File: src/rtl/ofs_csr_pkg.sv
// ofs_csr_pkg
// Common CSR access types used by the strobe-style CSR blocks.
package ofs_csr_pkg;

    // Width of a CSR write as seen by the register block.
    typedef enum logic [1:0] {
        FULL64  = 2'b00,
        LOWER32 = 2'b01,
        UPPER32 = 2'b10
    } csr_access_type_t;

endpackage : ofs_csr_pkg

File: src/rtl/ofs_fim_cfg_pkg.sv
// ofs_fim_cfg_pkg
// Platform configuration constants shared by FIM blocks. Only the MMIO address
// width is needed by the vUART CSR bridge.
package ofs_fim_cfg_pkg;

    localparam int MMIO_ADDR_WIDTH = 18;

endpackage : ofs_fim_cfg_pkg

File: src/rtl/vuart_csr_bridge_pkg.sv
// vuart_csr_bridge_pkg
// Types and constants for the AXI4-Lite to vUART CSR strobe bridge:
// FSM state encoding, AXI response codes, the read-timeout data pattern and the
// byte-strobe to access-type decode.
package vuart_csr_bridge_pkg;

    import ofs_csr_pkg::*;

    // FSM state type and encodings.
    typedef logic [2:0] bridge_state_t;

    localparam bridge_state_t StIdle    = 3'd0;
    localparam bridge_state_t StWrIssue = 3'd1;
    localparam bridge_state_t StWrResp  = 3'd2;
    localparam bridge_state_t StRdWait  = 3'd3;
    localparam bridge_state_t StRdResp  = 3'd4;
    localparam bridge_state_t StGap     = 3'd5;

    localparam logic [1:0] RESP_OKAY   = 2'b00;
    localparam logic [1:0] RESP_SLVERR = 2'b10;

    localparam logic [63:0] TIMEOUT_RDATA = 64'hDEAD_BEEF_DEAD_BEEF;

    typedef struct packed {
        logic             ok;
        csr_access_type_t acc;
    } wstrb_dec_t;

    // Only whole 32-bit halves or the full 64-bit word are legal writes.
    function automatic wstrb_dec_t decode_wstrb(input logic [7:0] wstrb);
        wstrb_dec_t dec;
        dec.ok  = 1'b1;
        dec.acc = FULL64;
        case (wstrb)
            8'hFF:   dec.acc = FULL64;
            8'h0F:   dec.acc = LOWER32;
            8'hF0:   dec.acc = UPPER32;
            default: dec.ok  = 1'b0;
        endcase
        return dec;
    endfunction

endpackage : vuart_csr_bridge_pkg

File: src/rtl/vuart_csr_bridge_wdog.sv
// vuart_csr_bridge_wdog
// Read watchdog: counts cycles after a load until either cleared or LIMIT cycles
// have elapsed, at which point expire is asserted for one cycle.
// Ports:
//   clk, rst_n  clock and asynchronous active-low reset
//   load        start counting from zero
//   clear       stop counting (response arrived)
//   expire      high during the LIMIT-th counted cycle
module vuart_csr_bridge_wdog #(
    parameter int unsigned LIMIT = 256
) (
    input  logic clk,
    input  logic rst_n,
    input  logic load,
    input  logic clear,
    output logic expire
);

    localparam int unsigned CW = (LIMIT > 1) ? $clog2(LIMIT) : 1;

    logic [CW-1:0] cnt_q;
    logic          active_q;

    assign expire = active_q && (cnt_q == CW'(LIMIT - 1));

    always_ff @(posedge clk or negedge rst_n) begin
        if (!rst_n) begin
            cnt_q    <= '0;
            active_q <= 1'b0;
        end else if (clear || expire) begin
            cnt_q    <= '0;
            active_q <= 1'b0;
        end else if (load) begin
            cnt_q    <= '0;
            active_q <= 1'b1;
        end else if (active_q) begin
            cnt_q    <= cnt_q + 1'b1;
        end
    end

endmodule : vuart_csr_bridge_wdog

File: src/rtl/vuart_csr_bridge.sv
// vuart_csr_bridge
// AXI4-Lite slave that turns host MMIO accesses into the vuart_csr strobe
// interface: a one-cycle csr_write pulse per write, a held csr_read level per
// read (released once csr_readdata_valid returns). One transaction at a time,
// followed by GAP_CYCLES idle cycles so the downstream edge detectors re-arm.
// Ports:
//   clk_csr, rst_n_csr           clock, asynchronous active-low reset
//   aw*/w*/b*                    AXI4-Lite write channels
//   ar*/r*                       AXI4-Lite read channels
//   csr_write/waddr/wdata/...    write strobe interface to vuart_csr
//   csr_read/raddr               read request level and address
//   csr_readdata(_valid)         read return from vuart_csr
// Optional feature: define VUART_CSR_BRIDGE_TIMEOUT_EN to enable the read
// watchdog (TIMEOUT_CYCLES) that ends a stuck read with SLVERR.
module vuart_csr_bridge
    import ofs_csr_pkg::*;
    import vuart_csr_bridge_pkg::*;
#(
    parameter int ADDR_WIDTH     = ofs_fim_cfg_pkg::MMIO_ADDR_WIDTH,
    parameter int DATA_WIDTH     = 64,  // only 64 is supported
    parameter int HI_ADDR_BIT    = 8,
    parameter int GAP_CYCLES     = 2,   // minimum 2
    parameter int TIMEOUT_CYCLES = 256  // minimum 8
) (
    input  logic                    clk_csr,
    input  logic                    rst_n_csr,

    input  logic                    awvalid,
    output logic                    awready,
    input  logic [ADDR_WIDTH-1:0]   awaddr,
    input  logic                    wvalid,
    output logic                    wready,
    input  logic [DATA_WIDTH-1:0]   wdata,
    input  logic [DATA_WIDTH/8-1:0] wstrb,
    output logic                    bvalid,
    input  logic                    bready,
    output logic [1:0]              bresp,

    input  logic                    arvalid,
    output logic                    arready,
    input  logic [ADDR_WIDTH-1:0]   araddr,
    output logic                    rvalid,
    input  logic                    rready,
    output logic [DATA_WIDTH-1:0]   rdata,
    output logic [1:0]              rresp,

    output logic                    csr_write,
    output logic [HI_ADDR_BIT:0]    csr_waddr,
    output csr_access_type_t        csr_write_type,
    output logic [DATA_WIDTH-1:0]   csr_wdata,
    output logic [DATA_WIDTH/8-1:0] csr_wstrb,
    output logic                    csr_read,
    output logic [HI_ADDR_BIT:0]    csr_raddr,
    input  logic [DATA_WIDTH-1:0]   csr_readdata,
    input  logic                    csr_readdata_valid
);

    localparam int unsigned GW = (GAP_CYCLES > 1) ? $clog2(GAP_CYCLES) : 1;

    bridge_state_t          state_q, state_d;
    logic                   favour_rd_q;  // round-robin: 1 = read wins a tie
    logic [GW-1:0]          gap_cnt_q;
    logic [1:0]             bresp_q, rresp_q;
    logic [DATA_WIDTH-1:0]  rdata_q;
    logic [HI_ADDR_BIT:0]   csr_waddr_q, csr_raddr_q;
    logic [DATA_WIDTH-1:0]  csr_wdata_q;
    logic [DATA_WIDTH/8-1:0] csr_wstrb_q;
    csr_access_type_t       csr_write_type_q;

    logic       wr_pend, grant_wr, grant_rd;
    logic       wr_err, rd_err, gap_done, rd_timeout;
    wstrb_dec_t wdec;

    always_comb begin
        wr_pend  = awvalid & wvalid;
        grant_wr = (state_q == StIdle) & wr_pend & (~arvalid | ~favour_rd_q);
        grant_rd = (state_q == StIdle) & arvalid & (~wr_pend | favour_rd_q);
        wdec     = decode_wstrb(wstrb);
        wr_err   = ~wdec.ok | (|awaddr[ADDR_WIDTH-1:HI_ADDR_BIT+1]);
        rd_err   = |araddr[ADDR_WIDTH-1:HI_ADDR_BIT+1];
        gap_done = (gap_cnt_q == GW'(GAP_CYCLES - 1));
    end

`ifdef VUART_CSR_BRIDGE_TIMEOUT_EN
    vuart_csr_bridge_wdog #(
        .LIMIT (TIMEOUT_CYCLES)
    ) u_wdog (
        .clk    (clk_csr),
        .rst_n  (rst_n_csr),
        .load   (grant_rd & ~rd_err),
        .clear  ((state_q == StRdWait) & csr_readdata_valid),
        .expire (rd_timeout)
    );
`else
    // Without the watchdog a read waits forever; TIMEOUT_CYCLES is never zero.
    assign rd_timeout = (TIMEOUT_CYCLES == 0);
`endif

    always_comb begin
        state_d = state_q;
        case (state_q)
            StIdle: begin
                if (grant_wr)      state_d = wr_err ? StWrResp : StWrIssue;
                else if (grant_rd) state_d = rd_err ? StRdResp : StRdWait;
            end
            StWrIssue: state_d = StWrResp;
            StWrResp:  if (bready) state_d = StGap;
            StRdWait:  if (csr_readdata_valid || rd_timeout) state_d = StRdResp;
            StRdResp:  if (rready) state_d = StGap;
            StGap:     if (gap_done) state_d = StIdle;
            default:   state_d = StIdle;
        endcase
    end

    always_ff @(posedge clk_csr or negedge rst_n_csr) begin
        if (!rst_n_csr) begin
            state_q          <= StIdle;
            favour_rd_q      <= 1'b0;
            gap_cnt_q        <= '0;
            bresp_q          <= RESP_OKAY;
            rresp_q          <= RESP_OKAY;
            rdata_q          <= '0;
            csr_waddr_q      <= '0;
            csr_raddr_q      <= '0;
            csr_wdata_q      <= '0;
            csr_wstrb_q      <= '0;
            csr_write_type_q <= FULL64;
        end else begin
            state_q <= state_d;

            if (state_q == StGap) gap_cnt_q <= gap_cnt_q + 1'b1;
            else                  gap_cnt_q <= '0;

            if (grant_wr) begin
                favour_rd_q <= 1'b1;
                if (wr_err) begin
                    bresp_q <= RESP_SLVERR;
                end else begin
                    bresp_q          <= RESP_OKAY;
                    csr_waddr_q      <= awaddr[HI_ADDR_BIT:0];
                    csr_wdata_q      <= wdata;
                    csr_wstrb_q      <= wstrb;
                    csr_write_type_q <= wdec.acc;
                end
            end

            if (grant_rd) begin
                favour_rd_q <= 1'b0;
                if (rd_err) begin
                    rresp_q <= RESP_SLVERR;
                    rdata_q <= '0;
                end else begin
                    csr_raddr_q <= araddr[HI_ADDR_BIT:0];
                end
            end

            // Returns outside RD_WAIT (e.g. after a timeout) are dropped.
            if (state_q == StRdWait) begin
                if (csr_readdata_valid) begin
                    rdata_q <= csr_readdata;
                    rresp_q <= RESP_OKAY;
                end else if (rd_timeout) begin
                    rdata_q <= TIMEOUT_RDATA;
                    rresp_q <= RESP_SLVERR;
                end
            end
        end
    end

    // Strobes and valids decode straight from state so reset drops them at once.
    assign awready        = grant_wr;
    assign wready         = grant_wr;
    assign arready        = grant_rd;
    assign bvalid         = (state_q == StWrResp);
    assign rvalid         = (state_q == StRdResp);
    assign csr_write      = (state_q == StWrIssue);
    assign csr_read       = (state_q == StRdWait);
    assign bresp          = bresp_q;
    assign rresp          = rresp_q;
    assign rdata          = rdata_q;
    assign csr_waddr      = csr_waddr_q;
    assign csr_raddr      = csr_raddr_q;
    assign csr_wdata      = csr_wdata_q;
    assign csr_wstrb      = csr_wstrb_q;
    assign csr_write_type = csr_write_type_q;

endmodule : vuart_csr_bridge
File: config.mk
export PLATFORM = ihp-sg13g2
export DESIGN_NAME = vuart_csr_bridge
export DESIGN_NICKNAME = d
export VERILOG_FILES = /design/src/rtl/ofs_csr_pkg.sv /design/src/rtl/ofs_fim_cfg_pkg.sv /design/src/rtl/vuart_csr_bridge_pkg.sv /design/src/rtl/vuart_csr_bridge_wdog.sv /design/src/rtl/vuart_csr_bridge.sv
export SDC_FILE = /design/constraint.sdc
export NUM_CORES = 1
export LEC_CHECK = 0
export BUFFER_PORTS_ARGS = -buffer_cell sg13g2_buf_2
export CORE_UTILIZATION = 49
export CTS_BUF_LIST = sg13g2_buf_8
export CTS_CLUSTER_SIZE = 6
export DETAILED_ROUTE_END_ITERATION = 16
export GPL_ROUTABILITY_DRIVEN = 1
export MAX_ROUTING_LAYER = Metal4
export PLACE_DENSITY_LB_ADDON = 0.2
export SLEW_MARGIN = 20
export SYNTH_ARGS = -nofsm -noshare
export SYNTH_HDL_FRONTEND = slang
export SYNTH_SLANG_ARGS = --single-unit
File: constraint.sdc
create_clock -name clk_csr -period 1.7 [get_ports clk_csr]
set_clock_uncertainty 0.05 [all_clocks]
set_input_delay 0 -clock clk_csr [delete_from_list [all_inputs] [get_ports clk_csr]]
set_output_delay 0 -clock clk_csr [all_outputs]
set_load 0.005 [all_outputs]
File: ihp-sg13g2_excerpts/config.mk
# Some lines of ihp-sg13g2/config.mk
# The design's config.mk overrides what is set with ?=.
export DONT_USE_CELLS += \
sg13g2_lgcp_1 \
sg13g2_sighold \
sg13g2_slgcp_1 \
sg13g2_dfrbp_2
export IO_PLACER_V ?= Metal2
export IO_PLACER_H ?= Metal3
export MIN_ROUTING_LAYER    ?= Metal2
export MAX_ROUTING_LAYER    ?= Metal5
File: ihp-sg13g2_excerpts/tech.lef
# Some lines of ihp-sg13g2/lef/sg13g2_tech.lef
LAYER Metal1
  TYPE ROUTING ;
  DIRECTION HORIZONTAL ;
  PITCH 0.42 ;
  WIDTH 0.16 ;
END Metal1
LAYER Metal2
  TYPE ROUTING ;
  DIRECTION VERTICAL ;
  PITCH 0.48 ;
  WIDTH 0.20 ;
END Metal2
LAYER Metal3
  TYPE ROUTING ;
  DIRECTION HORIZONTAL ;
  PITCH 0.42 ;
  WIDTH 0.20 ;
END Metal3
LAYER Metal4
  TYPE ROUTING ;
  DIRECTION VERTICAL ;
  PITCH 0.48 ;
  WIDTH 0.20 ;
END Metal4
LAYER Metal5
  TYPE ROUTING ;
  DIRECTION HORIZONTAL ;
  PITCH 0.42 ;
  WIDTH 0.20 ;
END Metal5
# Some lines of ihp-sg13g2/lef/sg13g2_stdcell.lef
SITE CoreSite
  CLASS CORE ;
  SIZE 0.48 BY 3.78 ;
END CoreSite
File: ihp-sg13g2_excerpts/setRC.tcl
# Some lines of ihp-sg13g2/setRC.tcl
# kohm/um and pF/um, for estimates until the routed wires are extracted.
set_layer_rc -layer Metal2 -resistance 2.53519E-03 -capacitance 1.69121E-04
set_layer_rc -layer Metal3 -resistance 1.54329E-03 -capacitance 1.82832E-04
set_layer_rc -layer Metal4 -resistance 6.31424E-04 -capacitance 1.66454E-04
set_layer_rc -layer Metal5 -resistance 6.84051E-04 -capacitance 8.57431E-05
set_wire_rc -signal -resistance 2.07259E-03 -capacitance 1.73072E-04
set_wire_rc -clock -resistance 2.48603E-03 -capacitance 1.44812E-04
File: ihp-sg13g2_excerpts/cells.lib
/* Parts of the Liberty data used for synthesis and timing (excerpt, values as in the source). It
   holds, for a selection of cell families, the type with the most total area after synthesis (run
   1). Some cells of the worst setup path after synthesis (run 1) are included. Some of that path's
   arcs have their delay table, with only the index points near the path's slews and loads. Where
   several tables fit an arc's edges, the slowest sets its delay; tables that set no delay on this
   path are left out. The other tables are samples, cut to their first index points. Everything else
   is left out. */
/* ihp-sg13g2/lib/sg13g2_stdcell_typ_1p20V_25C.lib */
library (sg13g2_stdcell_typ_1p20V_25C) {
  delay_model : table_lookup;
  capacitive_load_unit (1,pf);
  leakage_power_unit : "1pW";
  time_unit : "1ns";
  voltage_unit : "1V";
  input_threshold_pct_fall : 50;
  input_threshold_pct_rise : 50;
  nom_temperature : 25;
  nom_voltage : 1.2;
  output_threshold_pct_fall : 50;
  output_threshold_pct_rise : 50;
  slew_lower_threshold_pct_fall : 20;
  slew_lower_threshold_pct_rise : 20;
  slew_upper_threshold_pct_fall : 80;
  slew_upper_threshold_pct_rise : 80;
  operating_conditions (sg13g2_stdcell_typ_1p20V_25C) {
    process : 1;
    temperature : 25;
    voltage : 1.2;
  }
  power_lut_template (POWER_7x7ds1) {
    variable_1 : input_transition_time;
    variable_2 : total_output_net_capacitance;
  }
  lu_table_template (TIMING_DELAY_7x7ds1) {
    variable_1 : input_net_transition;
    variable_2 : total_output_net_capacitance;
  }
  power_lut_template (passive_POWER_7x1ds1) {
    variable_1 : input_transition_time;
  }
  cell (sg13g2_a21o_1) {
    area : 12.7008;
    cell_leakage_power : 158.296;
    pin (X) {
      direction : "output";
      function : "((A1*A2)+B1)";
      max_capacitance : 0.3;
    }
    pin (A1) {
      direction : "input";
      capacitance : 0.00271758;
    }
    pin (A2) {
      direction : "input";
      capacitance : 0.00280734;
    }
    pin (B1) {
      direction : "input";
      capacitance : 0.00263163;
    }
  }
  cell (sg13g2_and2_1) {
    area : 9.072;
    cell_leakage_power : 137.61;
    pin (X) {
      direction : "output";
      function : "(A*B)";
      max_capacitance : 0.3;
    }
    pin (A) {
      direction : "input";
      capacitance : 0.00254256;
    }
    pin (B) {
      direction : "input";
      capacitance : 0.00253612;
    }
  }
  cell (sg13g2_and4_1) {
    area : 14.5152;
    pin (X) {
      direction : "output";
      function : "(A*B*C*D)";
      max_capacitance : 0.3;
      timing () {
        related_pin : "A";
        timing_sense : positive_unate;
        timing_type : combinational;
        cell_rise (TIMING_DELAY_7x7ds1) {
          index_1 ("0.0186, 0.0966, 0.174");
          index_2 ("0.001, 0.0234");
          values ( \
            "0.113783, 0.19665", \
            "0.14386, 0.227413", \
            "0.168425, 0.252895" \
          );
        }
      }
    }
    pin (A) {
      direction : "input";
      capacitance : 0.00236977;
    }
    pin (B) {
      direction : "input";
      capacitance : 0.00249579;
    }
    pin (C) {
      direction : "input";
      capacitance : 0.00249119;
    }
    pin (D) {
      direction : "input";
      capacitance : 0.00249915;
    }
  }
  cell (sg13g2_buf_16) {
    area : 45.36;
    pin (X) {
      direction : "output";
      function : "A";
      max_capacitance : 4.8;
      timing () {
        related_pin : "A";
        timing_sense : positive_unate;
        timing_type : combinational;
        cell_rise (TIMING_DELAY_7x7ds1) {
          index_1 ("0.0186, 0.0966, 0.174");
          index_2 ("0.001, 0.3744, 0.624");
          values ( \
            "0.0559696, 0.129942, 0.174003", \
            "0.09361, 0.168776, 0.212744", \
            "0.118026, 0.195208, 0.238981" \
          );
        }
      }
    }
    pin (A) {
      direction : "input";
      capacitance : 0.0170499;
    }
  }
  cell (sg13g2_dfrbpq_1) {
    area : 48.9888;
    cell_leakage_power : 510.516;
    pin (Q) {
      direction : "output";
      function : "IQ";
      max_capacitance : 0.3;
      timing () {
        related_pin : "CLK";
        timing_sense : non_unate;
        timing_type : rising_edge;
        cell_fall (TIMING_DELAY_7x7ds1) {
          index_1 ("0.0186, 0.0966, 0.174");
          index_2 ("0.001, 0.0234");
          values ( \
            "0.154285, 0.209118", \
            "0.191894, 0.246853", \
            "0.217177, 0.272107" \
          );
        }
      }
    }
    pin (CLK) {
      direction : "input";
      capacitance : 0.00276968;
      internal_power () {
        rise_power (passive_POWER_7x1ds1) {
          index_1 ("0.0186, 0.0966, 0.174");
          values ( \
            "0.0110468, 0.0106605, 0.0106869" \
          );
        }
      }
    }
    pin (D) {
      direction : "input";
      capacitance : 0.00141962;
    }
    pin (RESET_B) {
      direction : "input";
      capacitance : 0.00508666;
    }
    ff (IQ,IQN) {
      clear : "RESET_B'";
      clocked_on : "CLK";
      next_state : "D";
    }
  }
  cell (sg13g2_mux2_1) {
    area : 18.144;
    cell_leakage_power : 246.339;
    pin (X) {
      direction : "output";
      function : "(!S*A0)+(S*A1)";
      max_capacitance : 0.3;
      timing () {
        related_pin : "S";
        timing_sense : negative_unate;
        timing_type : combinational;
        when : "(A0 * !A1)";
        cell_fall (TIMING_DELAY_7x7ds1) {
          index_1 ("0.0186, 0.0966");
          index_2 ("0.001, 0.0234");
          values ( \
            "0.138607, 0.204684", \
            "0.171992, 0.237997" \
          );
        }
      }
      internal_power () {
        related_pin : "S";
        rise_power (POWER_7x7ds1) {
          index_1 ("0.0186, 0.0966");
          index_2 ("0.001, 0.0234, 0.039");
          values ( \
            "0.00907677, 0.00945737, 0.00948487", \
            "0.00898543, 0.00934673, 0.00940513" \
          );
        }
      }
    }
    pin (A0) {
      direction : "input";
      capacitance : 0.00278055;
    }
    pin (A1) {
      direction : "input";
      capacitance : 0.00288461;
    }
    pin (S) {
      direction : "input";
      capacitance : 0.00505031;
    }
  }
}
== Cells and area after synthesis (run 1), for the excerpt's cell types ==
Instances and area
  dfrbpq_1: number 164, area of all instances 8034.2 µm²
  mux2_1: number 92, area of all instances 1669.2 µm²
  a21o_1: number 66, area of all instances 838.3 µm²
  and2_1: number 70, area of all instances 635.0 µm²
  buf_16: number 7, area of all instances 317.5 µm²
  and4_1: number 1, area of all instances 14.5 µm²
  other types (25): number 82, area of all instances 903.5 µm²
  total: number 482, area of all instances 12412.3 µm²

== Slew, load and delay along the worst setup path after synthesis (run 1) ==
No wires, ideal clock.
Start of the path
  path kind: flip-flop to flip-flop
  launch clock arrival: 0.0000 ns
Arcs
  dfrbpq_1: timing arc CLK -> Q, edges rise -> fall, input transition 0.0000 ns, output load 0.0084 pF, arc delay 0.1635 ns, arrival at the output 0.1635 ns
  buf_8: timing arc A -> X, edges fall -> fall, input transition 0.0358 ns, output load 0.0276 pF, arc delay 0.0806 ns, arrival at the output 0.2441 ns
  nor3_2: timing arc A -> Y, edges fall -> rise, input transition 0.0264 ns, output load 0.0114 pF, arc delay 0.1188 ns, arrival at the output 0.3630 ns
  and2_1: timing arc B -> X, edges rise -> rise, input transition 0.1084 ns, output load 0.0087 pF, arc delay 0.1290 ns, arrival at the output 0.4920 ns
  buf_8: timing arc A -> X, edges rise -> rise, input transition 0.0504 ns, output load 0.0153 pF, arc delay 0.0769 ns, arrival at the output 0.5689 ns
  and4_1: timing arc A -> X, edges rise -> rise, input transition 0.0228 ns, output load 0.0087 pF, arc delay 0.1439 ns, arrival at the output 0.7128 ns
  buf_8: timing arc A -> X, edges rise -> rise, input transition 0.0610 ns, output load 0.0348 pF, arc delay 0.0898 ns, arrival at the output 0.8026 ns
  buf_16: timing arc A -> X, edges rise -> rise, input transition 0.0325 ns, output load 0.1244 pF, arc delay 0.0872 ns, arrival at the output 0.8898 ns
  buf_16: timing arc A -> X, edges rise -> rise, input transition 0.0450 ns, output load 0.0510 pF, arc delay 0.0786 ns, arrival at the output 0.9684 ns
  mux2_1: timing arc S -> X, edges rise -> fall, input transition 0.0277 ns, output load 0.0014 pF, arc delay 0.1438 ns, arrival at the output 1.1122 ns
End of the path
  arrival time: 1.1122 ns
  data required time: 1.5283 ns
  slack: 0.4161 ns

==> flow_metrics.env, run 1 <==
export IMPL_h_tree_depth=5
export IMPL_ant_nets=0
export IMPL_seq_area_frac_synth_pct=64.73
export IMPL_rows=41
export IMPL_cts_num_sinks=164
export IMPL_insertion_delay_ps=300
export IMPL_mostFrequentLayoutCell="buf_2"
export IMPL_clockBufferDepth=3
export IMPL_fin_tns_setup_ps=0
export IMPL_hold_path_class="input pin to register"
export IMPL_synth_area_um2=12410
export IMPL_stdcell_count=1085
export IMPL_grt_max_degree=17
export IMPL_clk_pin_slew_worst_paths_ps=30
export IMPL_wire_per_inst_um=33.40
export IMPL_start_kind="input pin"
export IMPL_drt_vias_per_instance=5.737
export IMPL_whs_ps=30.91
export IMPL_crit_chain="dlygate4sd3_1, buf_2, or4_1, a21oi_1, or2_1, and4_1, buf_8, buf_2, buf_1, mux2_1"
export IMPL_max_freq_ghz=0.6156
export IMPL_drt_iter0_markers=328
export IMPL_path_delay_family="buffers and inverters"
export IMPL_slew_violations=0
export IMPL_num_vias=6225
export IMPL_drt_wl_total_mm=36.24
export IMPL_syn_area_per_cell_um2=25.75
export IMPL_grt_pass1_vias=6679
export IMPL_place_hpwl_mm=24.78
export IMPL_p_per_area_nw_per_um2=554.3
export IMPL_layout_common_cells="350 x buf_2, 163 x dfrbpq_1, 163 x dlygate4sd3_1, 92 x mux2_1, 70 x and2_1"
export IMPL_slowest_delay_ps=370
export IMPL_drc=0
export IMPL_fillers=803
export IMPL_path_max_fanout=7
export IMPL_ys_ff_latch=164
export IMPL_ys_warn_count=1
export IMPL_setup_viol=0
export IMPL_die_area_um2=37700
export IMPL_coreArea_um2=24620
export IMPL_antenna_found_initial=0
export IMPL_globalplace_congestion=0.7840
export IMPL_min_period_over_period_pct=95.55
export IMPL_fin_crit_ps=1624
export IMPL_hold_violations=0
export IMPL_max_slew_margin_pct=84.56
export IMPL_cts_tree="built"
export IMPL_io_buffers=345
export IMPL_tightest_slew_ps=387.0
export IMPL_critPathSlowestCell="dlygate4sd3_1"
export IMPL_drive_gt1_share_pct=38.06
export IMPL_peakVddDrop_v=0.006541
export IMPL_path_buf_inv=5
export IMPL_violations="max-fanout violations"
export IMPL_cp_end_kind="register"
export IMPL_rsz0062_at_grt="no"
export IMPL_start_util_pct=50.41
export IMPL_ys_flop_type="dfrbpq_1"
export IMPL_drv_cap=0
export IMPL_ios=347
export IMPL_grtUsageTotal_pct=17.13
export IMPL_required_ps=1830
export IMPL_fin_nets=1263
export IMPL_status="finished, violations left"
export IMPL_postCtsSetupBuffers=0
export IMPL_areaGrowthSynthToFinish_pct=55.96
export IMPL_arrival_ps=1750
export IMPL_die_w_um=194.2
export IMPL_ys_types=31
export IMPL_p_leak_nw=551.1
export IMPL_cts_buffers_inserted=49
export IMPL_gr_total_overflow=0
export IMPL_tap_cell_count=0
export IMPL_firstDrtPassIters=4
export IMPL_drv_fanout=1
export IMPL_crit_top_cell="buf_2"
export IMPL_syn_nets=662
export IMPL_place_inst=869
export IMPL_timing_worst_setup_path_type="input pin to register"
export IMPL_synthCells=482
export IMPL_n_antenna_cell=0
export IMPL_cts_root_buf="buf_8"
export IMPL_die_height_um=194.2
export IMPL_grt_pass1_wl_mm=52.19
[flip-flops by register name (all words and copies together), names as in the netlist]
signal	count
bresp	1
csr_raddr	9
csr_waddr	9
csr_wdata	64
csr_write_type	2
csr_wstrb	8
favour_rd_q	1
gap_cnt_q	1
rdata	64
rresp	2
state_q	3
[area by class of cell]
type	count	area [um2]	area share, %
clock buffers	49	1156	5.971
flip-flops and latches	164	8036	41.51
inverters	2	10.89	0.05624
repair buffers	582	6443	33.28
clock inverters	4	21.77	0.1125
multi-input cells	283	3683	19.03
tie cells	1	7.258	0.03749
[synth_stat cells (2+ instances only)]
| cell type | count | area share, % |
|---|---|---|
| a21o_1 | 66 | 6.8 |
| a21oi_1 | 5 | 0.37 |
| a21oi_2 | 2 | 0.23 |
| and2_1 | 70 | 5.1 |
| buf_1 | 4 | 0.23 |
| buf_16 | 7 | 2.6 |
| buf_2 | 7 | 0.51 |
| buf_4 | 7 | 0.82 |
| buf_8 | 7 | 1.3 |
| dfrbpq_1 | 164 | 65 |
| inv_1 | 2 | 0.088 |
| mux2_1 | 92 | 13 |
| nand2_1 | 4 | 0.23 |
| nand2b_1 | 4 | 0.29 |
| nand3_1 | 2 | 0.15 |
| nand4_1 | 3 | 0.26 |
| nor2_1 | 11 | 0.64 |
| nor2b_1 | 5 | 0.37 |
| nor3_1 | 4 | 0.29 |
| o21ai_1 | 4 | 0.29 |
| or4_1 | 2 | 0.23 |
[timing repair]
| item | in CTS | in global routing |
|---|---|---|
| hold buffers | 163 | 0 |
| endpoints found under the hold margin | 163 | 0 |
| resized for setup | 0 | 2 |
| endpoints found under the setup margin | 0 | 1 |
[worst paths after layout]
| check | cells after the start | end | start | slack, ps |
|---|---|---|---|---|
| max | 10 | csr_wdata[46]$_DFFE_PN0P_ | wstrb[3] | 80 |
| min | 4 | state_q[0]$_DFFE_PN0P_ | awvalid | 30 |
| max reg2reg | 7 | csr_wdata[46]$_DFFE_PN0P_ | state_q[2]$_DFFE_PN0P_ | 130 |
| min reg2reg | 1 | rresp[0]$_DFF_PN0_ | rresp[0]$_DFF_PN0_ | 230 |
| max in group asynchronous | 6 | rdata[27]$_DFF_PN0_ | rst_n_csr | 710 |
| min in group asynchronous | 2 | csr_wdata[36]$_DFFE_PN0P_ | rst_n_csr | 210 |
[tightest hold or removal path: cells and delay by family]
| kind | cells | cell delay, ps |
|---|---|---|
| buffers and inverters | 1 | 70 |
| AO/OA/AOI/OAI | 2 | 150 |
| AND/OR/NAND/NOR | 1 | 120 |
[per-stage QoR]
stage          total power, mW  util [%]  cell area, um2  setup WS [ps]
6_report                 10.73     78.62           19360          75.65
2_1_floorplan            6.540         -           12410          416.1
4_1_cts                  10.69     78.60           19350          114.0
5_1_grt                  11.05     78.62           19360          37.69
3_5_place_dp             7.200     63.01           15510          208.7
3_3_place_gp             7.153     63.01           15510          267.8
[power breakdown]
group	internal (mW)	switching [mW]
Sequential	5.87	0.180
Clock	2.11	1.15
Combinational	0.820	0.595
[per-layer routing]
metal   routed length (um)  track usage, %
Metal2               19960           32.25
Metal3               15400           18.34
Metal4                 880          0.4610
Metal5                   0               -
[cells by family (layout without fill, tap and decap cells)]
group | count (synthesis) | after routing | synth area share (%)
muxes | 92 | 92 | 13.45
buffers and inverters | 34 | 637 | 5.540
AOI/OAI and AO/OA | 79 | 79 | 7.849
other | 1 | 1 | 0.05847
DFF | 164 | 164 | 64.73
and+or+nand+nor | 112 | 112 | 8.376
Note: power is estimated with default switching activity, not from simulation.
==> run 2: changes to the inputs <==
--- a/config.mk
+++ b/config.mk
@@ -5,7 +5,9 @@
 export SDC_FILE = /design/constraint.sdc
 export NUM_CORES = 1
 export LEC_CHECK = 0
+export ABC_CLOCK_PERIOD_IN_PS = 1700
 export BUFFER_PORTS_ARGS = -buffer_cell sg13g2_buf_2
+export CORE_ASPECT_RATIO = 0.9
 export CORE_UTILIZATION = 49
 export CTS_BUF_LIST = sg13g2_buf_8
 export CTS_CLUSTER_SIZE = 6
==> run 2 against run 1 <==
  * The flow still finishes with violations (max-fanout violations)
  * Die area hardly changed
  * Flip-flop and latch count stayed put
  * Combinational power is essentially flat
  * Sequential share of layout area shrank 0.14 points
  * Critical endpoint is now csr_wstrb[1]$_DFFE_PN0P_
  * Largest cell class unchanged
==> flow_metrics.env, run 2 (synthesis results as in run 1) <==
export IMPL_ant_nets=0
export IMPL_drv_cap=0
export IMPL_n_antenna_cell=0
export IMPL_die_area_um2=37710
export IMPL_drive_gt1_share_pct=38.38
export IMPL_postCtsSetupBuffers=0
export IMPL_cts_num_sinks=164
export IMPL_tightest_slew_ps=315.3
export IMPL_slew_violations=0
export IMPL_p_per_area_nw_per_um2=553.3
export IMPL_whs_ps=30.04
export IMPL_hold_violations=0
export IMPL_min_period_over_period_pct=93.48
export IMPL_h_tree_depth=5
export IMPL_clockBufferDepth=3
export IMPL_tap_cell_count=0
export IMPL_start_util_pct=50.41
export IMPL_ios=347
export IMPL_max_freq_ghz=0.6293
export IMPL_fin_nets=1262
export IMPL_coreArea_um2=24630
export IMPL_start_kind="input pin"
export IMPL_setup_viol=0
export IMPL_r2r_setup_slack_ps=150
export IMPL_max_slew_margin_pct=87.43
export IMPL_cts_buffers_inserted=49
export IMPL_antenna_found_initial=0
export IMPL_rsz0062_at_grt="no"
export IMPL_wire_per_inst_um=33.48
export IMPL_grt_pass1_wl_mm=52.55
export IMPL_drt_vias_per_instance=5.578
export IMPL_gr_total_overflow=0
export IMPL_peakVddDrop_v=0.007509
export IMPL_insertion_delay_ps=300
export IMPL_cts_root_buf="buf_8"
export IMPL_cp_end_kind="register"
export IMPL_drv_fanout=1
export IMPL_arrival_ps=1720
export IMPL_io_buffers=345
export IMPL_die_w_um=202.8
export IMPL_p_leak_nw=542.5
export IMPL_dp_slack_ps=182.1
export IMPL_drc=0
export IMPL_hold_path_class="input pin to register"
export IMPL_mostFrequentLayoutCell="buf_2"
export IMPL_required_ps=1830
export IMPL_layout_common_cells="351 x buf_2, 164 x dfrbpq_1, 164 x dlygate4sd3_1, 92 x mux2_1, 70 x and2_1"
export IMPL_globalplace_congestion=0.7895
export IMPL_clk_pin_slew_worst_paths_ps=30
export IMPL_fin_tns_setup_ps=0
export IMPL_areaGrowthSynthToFinish_pct=56.44
export IMPL_grt_pass1_vias=6610
export IMPL_firstDrtPassIters=4
export IMPL_die_height_um=186.0
export IMPL_num_vias=6047
export IMPL_rows=39
export IMPL_grtUsageTotal_pct=17.56
export IMPL_grt_max_degree=17
export IMPL_fin_crit_ps=1589
export IMPL_violations="max-fanout violations"
export IMPL_place_hpwl_mm=24.75
export IMPL_timing_worst_setup_path_type="input pin to register"
export IMPL_status="finished, violations left"
export IMPL_path_max_fanout=7
export IMPL_fin_ws_ps=110.9
export IMPL_cts_tree="built"
export IMPL_drt_wl_total_mm=36.29
export IMPL_drt_iter0_markers=335
run 2: changes by cell type in the layout (fill, tap and decap cells not counted), sizes merged:
cell	delta
buf	-2
dlygate4sd3	+1
run 2: where the power goes:
part	total, mW	switching (mW)	internal, mW
Combinational	1.43	0.606	0.825
Clock	3.28	1.16	2.11
Sequential	6.04	0.173	5.86
Total	10.7	1.94	8.80
run 2: per-layer routing:
layer   routed length [um]  GRT usage, %  vias up
Metal1                   -             -     3009
Metal5                   0             -        -
Metal2               19690         32.97     2857
Metal4                1567        0.6921        0
Metal3               15030         18.64      181
run 2: cell type report:
class / instances / area, um2
Fill cell: 836 / 5207
Clock inverter: 4 / 21.77
Inverter: 2 / 10.89
Clock buffer: 49 / 1156
Timing Repair Buffer: 581 / 6505
Multi-Input combinational cell: 283 / 3683
Tie cell: 1 / 7.258
Sequential cell: 164 / 8034
run 2: worst max-delay path: stages:
cell and delay [ps]:
dlygate4sd3_1 370, buf_2 110, nor4_2 170, nor2b_1 140, or2_1 110, and4_1 300, buf_8 150, buf_1 170
mux2_1 200
run 2: final timing paths:
path | from | endpoint | cells past startpoint
max in group asynchronous | rst_n_csr | rdata[20]$_DFF_PN0_ | 4
min in group asynchronous | rst_n_csr | rdata[41]$_DFF_PN0_ | 2
min reg2reg | rresp[0]$_DFF_PN0_ | rresp[0]$_DFF_PN0_ | 1
min | araddr[13] | rresp[1]$_DFF_PN0_ | 5
max | wstrb[6] | csr_wstrb[1]$_DFFE_PN0P_ | 9
max reg2reg | state_q[2]$_DFFE_PN0P_ | csr_wstrb[1]$_DFFE_PN0P_ | 6
run 2: stage by stage:
stage	util, %	std cells	cell area (um2)	power (mW)
floorplan	-	482	12410	6.540
global placement	63.20	867	15560	7.151
detailed placement	63.20	867	15560	7.198
CTS	78.85	1084	19420	10.70
global route	78.85	1084	19420	11.08
finish	78.85	1084	19420	10.74
run 2: what timing repair did:
| item | in CTS | in global routing |
|---|---|---|
| hold endpoints to repair | 160 | 0 |
| gates resized for setup | 0 | 0 |
| hold buffers | 164 | 0 |
==> run 3: changes to the inputs <==
--- a/config.mk
+++ b/config.mk
@@ -7,12 +7,14 @@
 export LEC_CHECK = 0
 export ABC_CLOCK_PERIOD_IN_PS = 1700
 export BUFFER_PORTS_ARGS = -buffer_cell sg13g2_buf_2
+export CAP_MARGIN = 20
 export CORE_ASPECT_RATIO = 0.9
 export CORE_UTILIZATION = 49
 export CTS_BUF_LIST = sg13g2_buf_8
 export CTS_CLUSTER_SIZE = 6
 export DETAILED_ROUTE_END_ITERATION = 16
 export GPL_ROUTABILITY_DRIVEN = 1
+export HOLD_SLACK_MARGIN = 0.15
 export MAX_ROUTING_LAYER = Metal4
 export PLACE_DENSITY_LB_ADDON = 0.2
 export SLEW_MARGIN = 20
==> run 3 against run 2 <==
  * The run still ends with max-fanout violations unresolved
  * First-iteration DRC count increased by 4.2%
  * Via count increased by 1.2%
  * Count of clock-buffer cells in the layout unchanged
  * Global-route usage decreased by 0.069 points
  * Critical path depth decreased by 2
  * Setup slack got worse by 82 ps
  * Design area increased by 1.3%
  * Sequential power about the same
  * Die area unchanged
  * Core utilization increased by 1.0 points
  * Worst hold slack improved by 170 ps
  * Non-clock buffer count increased by 16
  * Critical endpoint is now csr_waddr[1]$_DFFE_PN0P_
  * Largest cell class unchanged
  * Largest power group unchanged
  * Highest routed layer unchanged
==> flow_metrics.env, run 3 (synthesis results as in run 1) <==
export IMPL_fin_tns_setup_ps=0
export IMPL_dr_wl_metal3_mm=15.03
export IMPL_required_ps=1830
export IMPL_grt_pass1_wl_mm=52.56
export IMPL_tightest_slew_ps=245.4
export IMPL_areaGrowthSynthToFinish_pct=58.47
export IMPL_seqCellArea_um2=8034
export IMPL_die_area_um2=37710
export IMPL_start_util_pct=50.41
export IMPL_mostFrequentLayoutCell="buf_2"
export IMPL_fillers=794
export IMPL_cts_buffers_inserted=49
export IMPL_max_slew_margin_pct=90.21
export IMPL_drc=0
export IMPL_fin_nets=1278
export IMPL_grt_pass1_vias=6574
export IMPL_layout_common_cells="351 x buf_2, 178 x dlygate4sd3_1, 164 x dfrbpq_1, 92 x mux2_1, 70 x and2_1"
export IMPL_peakVddDrop_v=0.007959
export IMPL_place_hpwl_mm=24.75
export IMPL_arrival_ps=1800
export IMPL_fin_crit_ps=1671
export IMPL_p_per_area_nw_per_um2=548.6
export IMPL_drt_iter0_markers=349
export IMPL_rows=39
export IMPL_start_kind="input pin"
export IMPL_total_power_mw=10.79
export IMPL_multi_input_area_um2=3685
export IMPL_clk_pin_slew_worst_paths_ps=30
export IMPL_cts_tree="built"
export IMPL_min_period_over_period_pct=98.30
export IMPL_p_leak_nw=537.9
export IMPL_drt_wl_total_mm=36.16
export IMPL_gr_total_overflow=0
export IMPL_dr_wl_metal4_mm=1.355
export IMPL_timing_worst_setup_path_type="input pin to register"
export IMPL_cp_end_kind="register"
export IMPL_num_vias=6117
export IMPL_tap_cell_count=0
export IMPL_antenna_found_initial=0
export IMPL_drv_cap=0
export IMPL_clockBufferDepth=3
export IMPL_whs_ps=201.4
export IMPL_insertion_delay_ps=300
export IMPL_coreArea_um2=24630
export IMPL_die_height_um=186.0
export IMPL_drv_fanout=1
export IMPL_die_w_um=202.8
export IMPL_drt_vias_per_instance=5.561
export IMPL_slew_violations=0
export IMPL_hold_path_class="input pin to register"
export IMPL_setup_viol=0
export IMPL_cts_num_sinks=164
export IMPL_ant_nets=0
export IMPL_io_buffers=345
export IMPL_max_freq_ghz=0.5984
export IMPL_globalplace_congestion=0.7895
export IMPL_status="finished, violations left"
export IMPL_grt_max_degree=17
export IMPL_fin_util_pct=79.88
export IMPL_cts_root_buf="buf_8"
export IMPL_wire_per_inst_um=32.88
export IMPL_path_max_fanout=7
export IMPL_ios=347
export IMPL_drive_gt1_share_pct=38.00
export IMPL_grtUsageTotal_pct=17.49
export IMPL_rsz0062_at_grt="no"
export IMPL_violations="max-fanout violations"
export IMPL_hold_violations=0
export IMPL_firstDrtPassIters=4
export IMPL_n_antenna_cell=0
export IMPL_h_tree_depth=5
export IMPL_wl_metal2_mm=19.78
run 3: final cells by class:
| type | instances | share of cell area (%) |
|---|---|---|
| Clock buffer | 49 | 5.876 |
| Clock inverter | 4 | 0.1107 |
| Inverter | 2 | 0.05535 |
| Multi-Input combinational cell | 283 | 18.73 |
| Sequential cell | 164 | 40.84 |
| Tie cell | 1 | 0.03690 |
| Timing Repair Buffer | 597 | 34.34 |
run 3: worst paths after layout:
check | from | endpoint | slack (ps) | cells past startpoint
max in group asynchronous | rst_n_csr | rdata[59]$_DFF_PN0_ | 690 | 5
hold / removal | wdata[33] | csr_wdata[33]$_DFFE_PN0P_ | 200 | 3
setup / recovery | awaddr[15] | csr_waddr[1]$_DFFE_PN0P_ | 30 | 7
hold reg to reg | rresp[0]$_DFF_PN0_ | rresp[0]$_DFF_PN0_ | 230 | 1
min in group asynchronous | rst_n_csr | rdata[41]$_DFF_PN0_ | 410 | 3
setup reg to reg | state_q[2]$_DFFE_PN0P_ | csr_waddr[1]$_DFFE_PN0P_ | 130 | 5
run 3: critical path: stages:
cell,delay [ps]
dlygate4sd3_1,360
buf_2,80
nor3_1,90
dlygate4sd3_1,420
and4_2,280
mux2_1,190
dlygate4sd3_1,380
run 3: what timing repair did:
action                                  in CTS  in global routing
hold buffers                               178                  0
endpoints found under the hold margin      191                  0
setup buffers                                0                  2
resized for setup                            0                  1
endpoints found under the setup margin       0                  5
run 3: metal layers:
metal   up-vias  track usage [%]  part of all wire [%]
Metal5        -                -                     0
Metal4        0            1.190                   3.7
Metal3      155            18.29                    42
Metal2     2929            32.70                    55
Metal1     3033                -                     -
run 3: per-stage QoR:
| step | worst slack [ps] | instances | cell area [um2] |
|---|---|---|---|
| floorplan | 416.1 | 482 | 12410 |
| global placement | 224.1 | 867 | 15560 |
| detailed placement | 182.1 | 867 | 15560 |
| CTS | 12.08 | 1098 | 19650 |
| global route | 8.462 | 1100 | 19670 |
| finish | 28.94 | 1100 | 19670 |
run 3: power by group:
group          switching (mW)  total (mW)  internal (mW)
logic                   0.611        1.50          0.885
clock network            1.15        3.26           2.11
registers               0.170        6.03           5.86
total                    1.93        10.8           8.86
